`src/rtl/bit_serial_alu_ctrl_if.sv`:
```
// Command/result bus between a requester and bit_serial_alu_ctrl.
//   master : drives start/cmd/a/b, observes ready/done/err/result/flags
//   slave  : the sequencer side
interface bit_serial_alu_ctrl_if #(
  parameter int unsigned WIDTH = 8
);
  logic             start;
  logic [2:0]       cmd;
  logic [WIDTH-1:0] a;
  logic [WIDTH-1:0] b;
  logic             ready;
  logic             done;
  logic             err;
  logic [WIDTH-1:0] result;
  logic             carry_out;
  logic             ovf;
  logic             parity;

  modport master (
    output start, cmd, a, b,
    input  ready, done, err, result, carry_out, ovf, parity
  );

  modport slave (
    input  start, cmd, a, b,
    output ready, done, err, result, carry_out, ovf, parity
  );
endinterface

```
`src/rtl/bit_serial_alu_ctrl.sv`:
```
// Bit-serial sequencer around a 1-bit ALU slice. Accepts a WIDTH-bit operand
// pair and a command, presents one operand bit per clock (LSB first) to the
// slice, gathers the slice result bits and reports carry, signed overflow and
// even parity. The ripple carry is generated here; the slice returns only the
// per-bit result.
// Ports:
//   clk, rst          clock, synchronous active-high reset
//   bus (slave)       start/cmd/a/b in; ready/done/err/result/carry_out/ovf/parity out
//   slice_a, slice_b  current operand bits to the slice
//   slice_ainv/binv   invert controls, slice_cin carry-in, slice_op operation
//   slice_res         result bit returned by the slice
// Build option: define BIT_SERIAL_ALU_PARITY_EN to build the parity register;
// otherwise parity is tied low.
module bit_serial_alu_ctrl #(
  parameter int unsigned WIDTH = 8
) (
  input  logic                clk,
  input  logic                rst,
  bit_serial_alu_ctrl_if.slave bus,
  output logic                slice_a,
  output logic                slice_b,
  output logic                slice_ainv,
  output logic                slice_binv,
  output logic                slice_cin,
  output logic [1:0]          slice_op,
  input  logic                slice_res
);

  localparam int unsigned CNT_W = $clog2(WIDTH);
  localparam logic [CNT_W-1:0] CNT_LAST = CNT_W'(WIDTH - 1);

  typedef enum logic [1:0] {
    IDLE = 2'd0,
    RUN  = 2'd1,
    DONE = 2'd2
  } state_t;

  state_t           state_q;
  logic [WIDTH-1:0] a_sh;
  logic [WIDTH-1:0] b_sh;
  logic [WIDTH-2:0] res_sh;
  logic [CNT_W-1:0] cnt;
  logic             carry_q;
  logic             ainv_q;
  logic             binv_q;
  logic [1:0]       op_q;
  logic             done_q;
  logic             err_q;
  logic [WIDTH-1:0] result_q;
  logic             carry_out_q;
  logic             ovf_q;

  // Command decode: invert controls, slice op and initial carry
  logic       dec_legal;
  logic       dec_ainv;
  logic       dec_binv;
  logic [1:0] dec_op;
  logic       dec_cin;

  always_comb begin
    dec_legal = 1'b1;
    dec_ainv  = 1'b0;
    dec_binv  = 1'b0;
    dec_op    = 2'b00;
    dec_cin   = 1'b0;
    case (bus.cmd)
      3'b000: ;
      3'b001: dec_op = 2'b01;
      3'b010: dec_op = 2'b10;
      3'b011: begin
        dec_binv = 1'b1;
        dec_op   = 2'b10;
        dec_cin  = 1'b1;
      end
      3'b100: begin
        dec_ainv = 1'b1;
        dec_binv = 1'b1;
      end
      3'b101: begin
        dec_ainv = 1'b1;
        dec_binv = 1'b1;
        dec_op   = 2'b01;
      end
      default: dec_legal = 1'b0;
    endcase
  end

  // Ripple carry from the post-invert operand bits; slice supplies only the sum
  logic             a_bit;
  logic             b_bit;
  logic             carry_nxt;
  logic [WIDTH-1:0] res_nxt;
  logic             arith;

  assign a_bit     = a_sh[0] ^ ainv_q;
  assign b_bit     = b_sh[0] ^ binv_q;
  assign carry_nxt = (a_bit & b_bit) | (a_bit & carry_q) | (b_bit & carry_q);
  assign res_nxt   = {slice_res, res_sh};
  assign arith     = (op_q == 2'b10);

`ifdef BIT_SERIAL_ALU_PARITY_EN
  logic parity_q;
`endif

  // Sequencer state, shift registers and registered outputs
  always_ff @(posedge clk) begin
    if (rst) begin
      state_q     <= IDLE;
      a_sh        <= '0;
      b_sh        <= '0;
      res_sh      <= '0;
      cnt         <= '0;
      carry_q     <= 1'b0;
      ainv_q      <= 1'b0;
      binv_q      <= 1'b0;
      op_q        <= 2'b00;
      done_q      <= 1'b0;
      err_q       <= 1'b0;
      result_q    <= '0;
      carry_out_q <= 1'b0;
      ovf_q       <= 1'b0;
`ifdef BIT_SERIAL_ALU_PARITY_EN
      parity_q    <= 1'b0;
`endif
    end else begin
      done_q <= 1'b0;
      case (state_q)
        IDLE: begin
          if (bus.start) begin
            if (dec_legal) begin
              a_sh    <= bus.a;
              b_sh    <= bus.b;
              ainv_q  <= dec_ainv;
              binv_q  <= dec_binv;
              op_q    <= dec_op;
              carry_q <= dec_cin;
              cnt     <= '0;
              state_q <= RUN;
            end else begin
              done_q  <= 1'b1;
              err_q   <= 1'b1;
              state_q <= DONE;
            end
          end
        end
        RUN: begin
          a_sh    <= a_sh >> 1;
          b_sh    <= b_sh >> 1;
          res_sh  <= res_nxt[WIDTH-1:1];
          carry_q <= carry_nxt;
          cnt     <= cnt + CNT_W'(1);
          if (cnt == CNT_LAST) begin
            result_q    <= res_nxt;
            // carry_q here is the carry into the MSB
            carry_out_q <= arith & carry_nxt;
            ovf_q       <= arith & (carry_q ^ carry_nxt);
`ifdef BIT_SERIAL_ALU_PARITY_EN
            parity_q    <= ^res_nxt;
`endif
            done_q      <= 1'b1;
            state_q     <= DONE;
          end
        end
        DONE: begin
          err_q   <= 1'b0;
          state_q <= IDLE;
        end
        default: state_q <= IDLE;
      endcase
    end
  end

  // Slice drive is live only while running
  logic run;
  assign run        = (state_q == RUN);
  assign slice_a    = run & a_sh[0];
  assign slice_b    = run & b_sh[0];
  assign slice_ainv = run & ainv_q;
  assign slice_binv = run & binv_q;
  assign slice_cin  = run & carry_q;
  assign slice_op   = run ? op_q : 2'b00;

  assign bus.ready     = (state_q == IDLE);
  assign bus.done      = done_q;
  assign bus.err       = err_q;
  assign bus.result    = result_q;
  assign bus.carry_out = carry_out_q;
  assign bus.ovf       = ovf_q;
`ifdef BIT_SERIAL_ALU_PARITY_EN
  assign bus.parity    = parity_q;
`else
  assign bus.parity    = 1'b0;
`endif

endmodule

```
`src/flat_wrapper.sv`:
```
// flat-port wrapper written by rule: the top's interface ports become plain ports
module bit_serial_alu_ctrl_flat 
#(
  parameter int unsigned WIDTH = 8
)
  (clk, rst, slice_a, slice_b, slice_ainv, slice_binv, slice_cin, slice_op, slice_res, bus_start, bus_cmd, bus_a, bus_b, bus_ready, bus_done, bus_err, bus_result, bus_carry_out, bus_ovf, bus_parity);
  bit_serial_alu_ctrl_if #(.WIDTH(WIDTH)) bus_i ();
  input  logic clk;
  input  logic rst;
  output logic slice_a;
  output logic slice_b;
  output logic slice_ainv;
  output logic slice_binv;
  output logic slice_cin;
  output logic [1:0] slice_op;
  input  logic slice_res;
  input wire logic [$bits(bus_i.start)-1:0] bus_start;
  input wire logic [$bits(bus_i.cmd)-1:0] bus_cmd;
  input wire logic [$bits(bus_i.a)-1:0] bus_a;
  input wire logic [$bits(bus_i.b)-1:0] bus_b;
  output wire logic [$bits(bus_i.ready)-1:0] bus_ready;
  output wire logic [$bits(bus_i.done)-1:0] bus_done;
  output wire logic [$bits(bus_i.err)-1:0] bus_err;
  output wire logic [$bits(bus_i.result)-1:0] bus_result;
  output wire logic [$bits(bus_i.carry_out)-1:0] bus_carry_out;
  output wire logic [$bits(bus_i.ovf)-1:0] bus_ovf;
  output wire logic [$bits(bus_i.parity)-1:0] bus_parity;
  assign bus_i.start = bus_start;
  assign bus_i.cmd = bus_cmd;
  assign bus_i.a = bus_a;
  assign bus_i.b = bus_b;
  assign bus_ready = bus_i.ready;
  assign bus_done = bus_i.done;
  assign bus_err = bus_i.err;
  assign bus_result = bus_i.result;
  assign bus_carry_out = bus_i.carry_out;
  assign bus_ovf = bus_i.ovf;
  assign bus_parity = bus_i.parity;
  bit_serial_alu_ctrl #(.WIDTH(WIDTH)) u_core (.clk(clk), .rst(rst), .bus(bus_i), .slice_a(slice_a), .slice_b(slice_b), .slice_ainv(slice_ainv), .slice_binv(slice_binv), .slice_cin(slice_cin), .slice_op(slice_op), .slice_res(slice_res));
endmodule
```
`config.mk`:
```
export PLATFORM = asap7
export DESIGN_NAME = bit_serial_alu_ctrl_flat
export DESIGN_NICKNAME = d
export VERILOG_FILES = /design/src/rtl/bit_serial_alu_ctrl_if.sv /design/src/rtl/bit_serial_alu_ctrl.sv /design/src/flat_wrapper.sv
export SDC_FILE = /design/constraint.sdc
export NUM_CORES = 1
export LEC_CHECK = 0
export ABC_AREA = 1
export BUFFER_PORTS_ARGS = -buffer_cell BUFx4_ASAP7_75t_R
export CAP_MARGIN = 20
export CORE_ASPECT_RATIO = 0.8
export CORE_MARGIN = 2
export CORE_UTILIZATION = 46
export CORNER = BC
export CTS_CLUSTER_SIZE = 16
export DETAILED_ROUTE_END_ITERATION = 8
export GPL_TIMING_DRIVEN = 0
export PLACE_DENSITY = 0.67
export SLEW_MARGIN = 20
export SYNTH_ARGS = -nofsm -noshare
export SYNTH_HDL_FRONTEND = slang
export SYNTH_SLANG_ARGS = --single-unit
export TNS_END_PERCENT = 50
```
`constraint.sdc`:
```
# times in ps, capacitances in fF
create_clock -name clk -period 300 [get_ports clk]
set_input_delay 60 -clock clk [delete_from_list [all_inputs] [get_ports clk]]
set_output_delay 60 -clock clk [all_outputs]
set_load 0.5 [all_outputs]
```
==> impl_metrics.yaml, run 1 <==
cts:
  clockRootBuffer: "BUFx2"
  post_cts_resized: 0
  cts-buffers-inserted: 5
  cts_setup_buffers: 0
  path_clk_slew_ps: 35
  hold_buffers: 0
  cts_tree: "done"
  clk_latency_ps: 43
  htree_levels: 2
  clk_path_buf_depth: 2
  cts.sinks: 45
timing:
  fmax_ghz: 3.70
  hold_viol_final: 0
  skew_ps: 4.17
  rsz0062_at_grt: "false"
  period_share: 0.902
  fin_crit_ps: 271
  fin_setup_tns_ps: 0
  drv_slew: 0
  setup_violations: 0
  worst_slack_ps: 29.5
  worst_pin_slew_ps: 60.4
  maxSlewHeadroom: 0.811
worst_setup_path:
  critical-path-max-stage-delay_ps: 63
  critPathSlowestCell: "DFFHQNx1"
  rr_endpoint: "u_core.b_sh[2]$_SDFFE_PP0P_"
  ff2ff_setup_slack_ps: 111
  critPathBufInv: 4
  path_max_fanout: 10
  reg2reg_depth: 6
  critPathRequiredTime_ps: 240
  arrival_ps: 211
  path_cells: "INVx4 -> NOR2x2 -> INVx2 -> BUFx2 -> NOR2x1 -> BUFx4"
  crit_path_end_kind: "output port"
  worstSetupStartpointType: "flip-flop"
  r2r-start: "u_core.state_q[1]$_SDFFE_PP0P_"
  crit_type: "reg -> out"
  crit_family: "buffers and inverters"
global_routing:
  grt-ovfl-total: 0
  grt_pass1_wl_um: 1040
  grt_max_degree: 16
  first_global_vias: 2146
  grtUsageTotal: 0.0504
worst_hold_path:
  whs_endpoint: "u_core.res_sh[5]$_SDFFE_PP0P_"
  min_from: "u_core.res_sh[5]$_SDFFE_PP0P_"
  min_path_type: "reg -> reg"
  hold_depth: 1
placement:
  portBuffers: 42
  gp_congestion: 0.542
  pre_cts_ws_ps: 81.1
  detailed_place_hpwl_um: 499
power:
  peakVddDrop_v: 0.00446
  power_density_nw_per_um2: 15300
  power_leakage_nw: 25.5
synthesis:
  async_reset_ff_frac: 0
  synth-warning-count: 1
  synthCells: 264
  synth_cell_types: 29
  syn-num-nets: 287
  avgSynthCellArea_um2: 0.129
  yosysSeqAreaShare: 0.384
  synthFlopType: "DFFHQNx1"
  netlist_area_um2: 34.2
  synth_seq_cells: 45
drt:
  drc_errors: 0
  routed_wl_um: 629
  first_pass_iters: 2
  wl_per_cell_um: 1.71
  viasPerCell: 6.06
  ant_nets: 0
  vias: 2230
  drt-initial-drc-count: 24
floorplan:
  die_h_um: 11.7
  dieArea_um2: 160
  die_x_um: 13.6
  initial_core_util: 0.490
  core_area_um2: 69.7
  rows: 27
  ios: 44
flow_run:
  drv_cap: 0
final_layout:
  num-nets-final: 336
  n_fill_cell: 371
  drive_above_1_share: 0.360
  antenna-diode-count: 0
  area_delta_synth_final_pct: 22.1
status:
  status: "complete, no violations"
## registers in the layout (all words and copies together), names as in the netlist
name / flops
u_core.binv_q: 1
u_core.b_sh: 8
u_core.bus.ovf: 1
u_core.a_sh: 8
u_core.bus.carry_out: 1
u_core.res_sh: 7
u_core.bus.done: 1
u_core.op_q: 2
u_core.ainv_q: 1
u_core.state_q: 2
u_core.bus.err: 1
u_core.carry_q: 1
u_core.cnt: 3
u_core.bus.result: 8
## where the power goes
part           internal (mW)  total [mW]  switching [mW]
registers              0.248       0.261          0.0124
logic                 0.0650       0.137          0.0721
clock network          0.156       0.240          0.0835
## synthesized netlist by cell type (2+ instances only)
cell,number,share of area
BUFx12f,3,0.023
OAI21x1,18,0.061
XOR2x2,2,0.0094
NOR2x1,7,0.018
INVx2,4,0.0068
BUFx6f,3,0.013
OA21x2,28,0.084
AOI211x1,3,0.015
XNOR2x2,2,0.0094
NOR2x2,3,0.013
NAND2x2,2,0.0085
AOI21x1,36,0.12
AND3x1,5,0.013
AO21x1,9,0.023
NAND2x1,30,0.077
AOI22x1,3,0.013
INVx1,42,0.054
BUFx2,8,0.017
OR2x2,2,0.0051
DFFHQNx1,45,0.38
## routing by layer
metal | routed length (um) | global-route usage | vias up | part of all wire
M7 | 0 | 0 | - | 0
M6 | 0 | 0 | 0 | 0
M5 | 32 | 0.0172 | 0 | 0.051
M4 | 42 | 0.0191 | 31 | 0.067
M3 | 269 | 0.0875 | 85 | 0.43
M2 | 285 | 0.123 | 1174 | 0.45
M1 | - | - | 940 | -
## worst register-to-register path, delay by kind of cell (launching register included)
family / cells / stage delay (ps)
AO/OA/AOI/OAI: 3 / 49
buffers and inverters: 2 / 39
flip-flops: 1 / 65
AND/OR/NAND/NOR: 1 / 26
## logic make-up after synthesis
kind of cell,after synthesis,share of synthesized area
adder cells (fa/ha/maj),1,0.00384
buffers and inverters,62,0.122
XOR/XNOR,4,0.0188
flip-flops,45,0.384
AO/OA/AOI/OAI,99,0.326
AND/OR/NAND/NOR,52,0.144
other,1,0.00128
## worst max-delay path by stage
| stage | start | end | slack (ps) | cells past startpoint |
|---|---|---|---|---|
| 2_1_floorplan | u_core.state_q[1]$_SDFFE_PP0P_ | slice_ainv | 115 | 5 |
| 3_3_place_gp | u_core.state_q[1]$_SDFFE_PP0P_ | slice_binv | 81 | 6 |
| 3_5_place_dp | u_core.state_q[1]$_SDFFE_PP0P_ | slice_ainv | 81 | 6 |
| 4_1_cts | u_core.state_q[1]$_SDFFE_PP0P_ | slice_ainv | 30 | 6 |
| 5_1_grt | u_core.state_q[1]$_SDFFE_PP0P_ | slice_ainv | 21 | 6 |
| 6_report | u_core.state_q[1]$_SDFFE_PP0P_ | slice_ainv | 29 | 6 |
## cell type report
cell class | count | area (um2) | area share
sequential | 45 | 13.1 | 0.315
timing repair buffer | 42 | 4.29 | 0.103
multi-input combinational | 156 | 16.8 | 0.403
inverter | 47 | 2.16 | 0.0517
tap | 54 | 1.57 | 0.0378
clock buffer | 8 | 1.68 | 0.0402
tie | 1 | 0.0437 | 0.00105
buffer | 15 | 2.01 | 0.0483
## metrics by stage
step | power (mW) | area [um2] | instances | utilization | hold slack [ps]
global placement | 0.407 | 40.0 | 360 | 0.574 | 35.2
floorplan | 0.381 | 34.2 | 264 | - | 34.3
finish | 0.638 | 41.7 | 368 | 0.598 | 37.3
detailed placement | 0.407 | 40.0 | 360 | 0.574 | 35.4
CTS | 0.640 | 41.7 | 368 | 0.598 | 37.3
global route | 0.654 | 41.7 | 368 | 0.598 | 39.0
## cell usage in the layout (no fill, tap or decap), types with 3 or more instances in the layout
| master | n |
|---|---|
| INVx1 | 42 |
| NAND2x1 | 30 |
| AO21x1 | 9 |
| OAI21x1 | 18 |
| AOI211x1 | 3 |
| INVx2 | 4 |
| OA21x2 | 28 |
| AOI22x1 | 3 |
| BUFx4 | 42 |
| NOR2x1 | 7 |
| DFFHQNx1 | 45 |
| NOR2x2 | 3 |
| AOI21x1 | 36 |
| BUFx24 | 3 |
| BUFx12f | 3 |
| BUFx2 | 13 |
| BUFx6f | 3 |
| AND3x1 | 5 |
Power figures use the tool's default switching activity.
==> run 2: changes to the inputs <==
Settings changed: PLACE_DENSITY 0.67 to 0.69, RECOVER_POWER from default to 25.
==> run 2 against run 1 <==
Power decreased by 19%. Fmax about the same. Die area unchanged. Clock power decreased by 50%. Hold slack got worse by 0.76 ps. Largest power group unchanged.
==> impl_metrics.yaml, run 2 (synthesized netlist as in run 1, its figures left out) <==
status:
  status: "complete, no violations"
worst_setup_path:
  critPathRequiredTime_ps: 240
  critical-path-max-stage-delay_ps: 63
  path_common_cell: "NOR2x1"
  path_max_fanout: 10
  crit_family: "buffers and inverters"
  r2r-start: "u_core.state_q[1]$_SDFFE_PP0P_"
  rr_endpoint: "u_core.bus.result[3]$_SDFFE_PP0P_"
  arrival_ps: 211
  critPathBufInv: 4
  ff2ff_setup_slack_ps: 100
  reg2reg_depth: 7
  startpoint: "u_core.state_q[1]$_SDFFE_PP0P_"
  worstSetupStartpointType: "flip-flop"
  crit_type: "reg -> out"
  critPathSlowestCell: "DFFHQNx1"
  path_cells: "INVx4 -> NOR2x1 -> INVx2 -> BUFx2 -> NOR2x1 -> BUFx4"
  crit_path_end_kind: "output port"
cts:
  clk_latency_ps: 41
  clk_path_buf_depth: 2
  cts-buffers-inserted: 5
  path_clk_slew_ps: 30
  cts.sinks: 45
  clockRootBuffer: "BUFx2"
  cts_tree: "done"
  htree_levels: 2
  post_cts_resized: 0
  hold_buffers: 0
  cts_setup_buffers: 0
final_layout:
  layout_commonest_cell: "DFFHQNx1"
  final_util: 0.581
  area_delta_synth_final_pct: 18.5
  n_fill_cell: 390
  drive_above_1_share: 0.345
  multiInputGateArea_um2: 16.7
  antenna-diode-count: 0
  seqCellArea_um2: 13.1
  num-nets-final: 336
  final_cell_mix: "DFFHQNx1, INVx1, BUFx4, AOI21x1, NAND2x1"
global_routing:
  grtUsageTotal: 0.0467
  grt_max_degree: 14
  first_global_vias: 2105
  grt_pass1_wl_um: 966
  grt-ovfl-total: 0
placement:
  portBuffers: 42
  detailed_place_hpwl_um: 498
  gp_congestion: 0.544
flow_run:
  drv_cap: 0
floorplan:
  initial_core_util: 0.490
  die_h_um: 11.7
  dieArea_um2: 160
  rows: 27
  die_x_um: 13.6
  core_area_um2: 69.7
  ios: 44
timing:
  period_share: 0.902
  skew_ps: 3.91
  fin_crit_ps: 271
  setup_violations: 0
  rsz0062_at_grt: "false"
  drv_slew: 0
  hold_viol_final: 0
  worst_pin_slew_ps: 59.2
  maxSlewHeadroom: 0.815
  fin_setup_tns_ps: 0
  fmax_ghz: 3.69
drt:
  routed_wl_um: 600
  first_pass_iters: 2
  viasPerCell: 6.06
  drt-initial-drc-count: 38
  drc_errors: 0
  drt-m2-wl_um: 267
  wl_m3_um: 250
  wl_per_cell_um: 1.63
  dr_wl_m4_um: 46
  vias: 2224
  ant_nets: 0
worst_hold_path:
  whs_endpoint: "u_core.bus.result[5]$_SDFFE_PP0P_"
  hold_depth: 1
  min_path_type: "reg -> reg"
  min_from: "u_core.bus.result[5]$_SDFFE_PP0P_"
power:
  peakVddDrop_v: 0.00327
  power_leakage_nw: 24.1
  power_density_nw_per_um2: 12700
[run 2: layer usage]
metal	up-vias	GRT usage	share of wire
M7	-	0	0
M6	0	0	0
M5	0	0.0164	0.058
M4	34	0.0181	0.077
M3	92	0.0832	0.42
M2	1159	0.111	0.45
M1	939	-	-
[run 2: area by class of cell]
cell class | instances | share of cell area
multi-input cells | 156 | 0.413
flip-flops and latches | 45 | 0.324
repair buffers | 42 | 0.106
inverters | 47 | 0.0526
plain buffers | 15 | 0.0479
well taps | 54 | 0.0389
clock buffers | 6 | 0.0148
clock inverters | 1 | 0.00180
tie cells | 1 | 0.00108
[run 2: how the worst max path moves through the flow]
stage / end / cells past startpoint
after floorplan: slice_ainv / 5
after global placement: slice_ainv / 6
after detailed placement: slice_ainv / 6
after CTS: slice_ainv / 6
after global routing: slice_ainv / 6
final: slice_ainv / 6
[run 2: stage by stage]
stage / power, mW / instances / hold WS, ps / instance area, um2 / setup WS [ps]
2_1_floorplan: 0.381 / 264 / 34.3 / 34.2 / 115
3_3_place_gp: 0.406 / 360 / 35.2 / 40.0 / 80.9
3_5_place_dp: 0.407 / 360 / 35.4 / 40.0 / 81.1
4_1_cts: 0.520 / 367 / 36.8 / 40.7 / 32.3
5_1_grt: 0.530 / 367 / 38.2 / 40.5 / 18.3
6_report: 0.516 / 367 / 36.5 / 40.5 / 29.3
[run 2: where the power goes]
group | leakage [nW] | internal [mW] | switching, mW | total [mW]
Combinational | 16.3 | 0.0646 | 0.0713 | 0.136
Clock | 0.495 | 0.0473 | 0.0722 | 0.119
Sequential | 7.31 | 0.248 | 0.0123 | 0.261
Total | 24.1 | 0.360 | 0.156 | 0.516
[run 2: worst register-to-register path: cells and delay by family, from the launching register on]
kind                   cells  stage delay (ps)
flip-flops                 1               63
AO/OA/AOI/OAI              1               20
AND/OR/NAND/NOR            2               34
buffers and inverters      4               75
==> run 3: changes to the inputs <==
Settings changed: CORE_ASPECT_RATIO 0.8 to default.
==> run 3 against run 2 <==
First-iteration DRC count shrank 55%. Core utilization shrank 0.70 points. Worst setup slack lost 0.24 ps. Count of clock-buffer cells in the layout grew 2. Clock power grew 26%. Critical path type unchanged. Critical endpoint unchanged. Highest routed layer unchanged.
==> impl_metrics.yaml, run 3 (synthesized netlist as in run 1, its figures left out) <==
status:
  status: "complete, no violations"
worst_hold_path:
  min_path_type: "reg -> reg"
  min_from: "u_core.bus.result[6]$_SDFFE_PP0P_"
  whs_endpoint: "u_core.bus.result[6]$_SDFFE_PP0P_"
  hold_depth: 1
placement:
  place_inst: 368
  pre_cts_ws_ps: 80.9
  detailed_place_hpwl_um: 490
  gp_congestion: 0.544
  portBuffers: 42
cts:
  hold_buffers: 0
  cts_setup_buffers: 0
  post_cts_resized: 0
  clockRootBuffer: "BUFx2"
  cts.sinks: 45
  cts_tree: "done"
  clk_path_buf_depth: 2
  cts-buffers-inserted: 5
  path_clk_slew_ps: 31
  clk_latency_ps: 41
  htree_levels: 2
global_routing:
  m4_usage: 0.0167
  first_global_vias: 2112
  grt_pass1_wl_um: 1020
  grt_max_degree: 14
  use_m2: 0.106
  grt-busiest-layer: "M2"
  m3_usage: 0.0951
  grt-ovfl-total: 0
  grtUsageTotal: 0.0480
timing:
  period_share: 0.903
  drv_slew: 0
  setup_violations: 0
  rsz0062_at_grt: "false"
  worst_pin_slew_ps: 55.6
  maxSlewHeadroom: 0.826
  fmax_ghz: 3.69
  fin_setup_tns_ps: 0
  fin_crit_ps: 271
  hold_viol_final: 0
  worst_slack_ps: 29.1
  skew_ps: 4.33
power:
  power_leakage_nw: 24.4
  peakVddDrop_v: 0.00294
  power_density_nw_per_um2: 13300
final_layout:
  area_delta_synth_final_pct: 20.0
  num-nets-final: 336
  layout_commonest_cell: "DFFHQNx1"
  final_cells: 376
  drive_above_1_share: 0.347
  n_fill_cell: 438
  antenna-diode-count: 0
  final_cell_mix: "DFFHQNx1, INVx1, BUFx4, AOI21x1, NAND2x1"
  final_util: 0.574
worst_setup_path:
  ff2ff_setup_slack_ps: 105
  reg2reg_depth: 7
  critical-path-max-stage-delay_ps: 62
  r2r-start: "u_core.state_q[1]$_SDFFE_PP0P_"
  critPathSlowestCell: "DFFHQNx1"
  path_max_fanout: 10
  crit_path_end_kind: "output port"
  worstSetupStartpointType: "flip-flop"
  path_common_cell: "NOR2x1"
  critPathRequiredTime_ps: 240
  arrival_ps: 211
  rr_endpoint: "u_core.bus.result[5]$_SDFFE_PP0P_"
  crit_type: "reg -> out"
  path_cells: "INVx4 -> NOR2x1 -> INVx2 -> BUFx2 -> NOR2x1 -> BUFx4"
drt:
  drc_errors: 0
  vias: 2219
  wl_per_cell_um: 1.63
  viasPerCell: 5.90
  ant_nets: 0
  first_pass_iters: 2
  drt-initial-drc-count: 17
  routed_wl_um: 612
floorplan:
  die_x_um: 12.6
  ios: 44
  dieArea_um2: 159
  die_h_um: 12.6
  initial_core_util: 0.478
  rows: 31
  core_area_um2: 71.4
flow_run:
  drv_cap: 0
[run 3: changes by cell type in the layout (fill, tap and decap cells not counted), sizes merged]
cell,previous run,this run
INV,48,47
BUF,63,65
[run 3: cell type report]
| cell class | count | area, um2 | share of cell area |
|---|---|---|---|
| Multi-Input combinational cell | 156 | 16.7 | 0.408 |
| Timing Repair Buffer | 42 | 4.29 | 0.105 |
| Clock buffer | 8 | 0.948 | 0.0231 |
| Buffer | 15 | 1.94 | 0.0473 |
| Sequential cell | 45 | 13.1 | 0.320 |
| Tap cell | 62 | 1.81 | 0.0441 |
| Inverter | 47 | 2.13 | 0.0519 |
| Tie cell | 1 | 0.0437 | 0.00107 |
[run 3: how the worst max path moves through the flow]
stage | startpoint | endpoint | slack, ps | cells past startpoint
after CTS | u_core.state_q[1]$_SDFFE_PP0P_ | slice_binv | 31 | 6
after global placement | u_core.state_q[1]$_SDFFE_PP0P_ | slice_binv | 82 | 6
final | u_core.state_q[1]$_SDFFE_PP0P_ | slice_ainv | 29 | 6
after global routing | u_core.state_q[1]$_SDFFE_PP0P_ | slice_binv | 17 | 6
after detailed placement | u_core.state_q[1]$_SDFFE_PP0P_ | slice_binv | 81 | 6
after floorplan | u_core.state_q[1]$_SDFFE_PP0P_ | slice_ainv | 115 | 5
[run 3: where the power goes]
group	switching, mW	internal (mW)
clock	0.0748	0.0754
sequential	0.0123	0.248
combinational	0.0712	0.0645
[run 3: metrics by stage]
| stage | hold WS [ps] | power (mW) | instance area (um2) |
|---|---|---|---|
| 6_report | 36.7 | 0.547 | 41.0 |
| 5_1_grt | 38.7 | 0.563 | 41.0 |
| 4_1_cts | 36.7 | 0.551 | 41.2 |
| 3_5_place_dp | 35.3 | 0.407 | 40.3 |
| 3_3_place_gp | 35.3 | 0.406 | 40.3 |
| 2_1_floorplan | 34.3 | 0.381 | 34.2 |
[run 3: worst max-delay path, delay by kind of cell, from the launching register on]
family / cells / cell delay, ps
simple gates: 2 / 27
buf+inv: 4 / 78
flops: 1 / 62
[run 3: per-layer routing]
metal,vias up,wire length [um],part of all wire
M1,940,-,-
M2,1174,265,0.43
M3,79,291,0.48
M4,26,32,0.052
M5,0,22,0.036
M6,0,0,0
M7,-,0,0
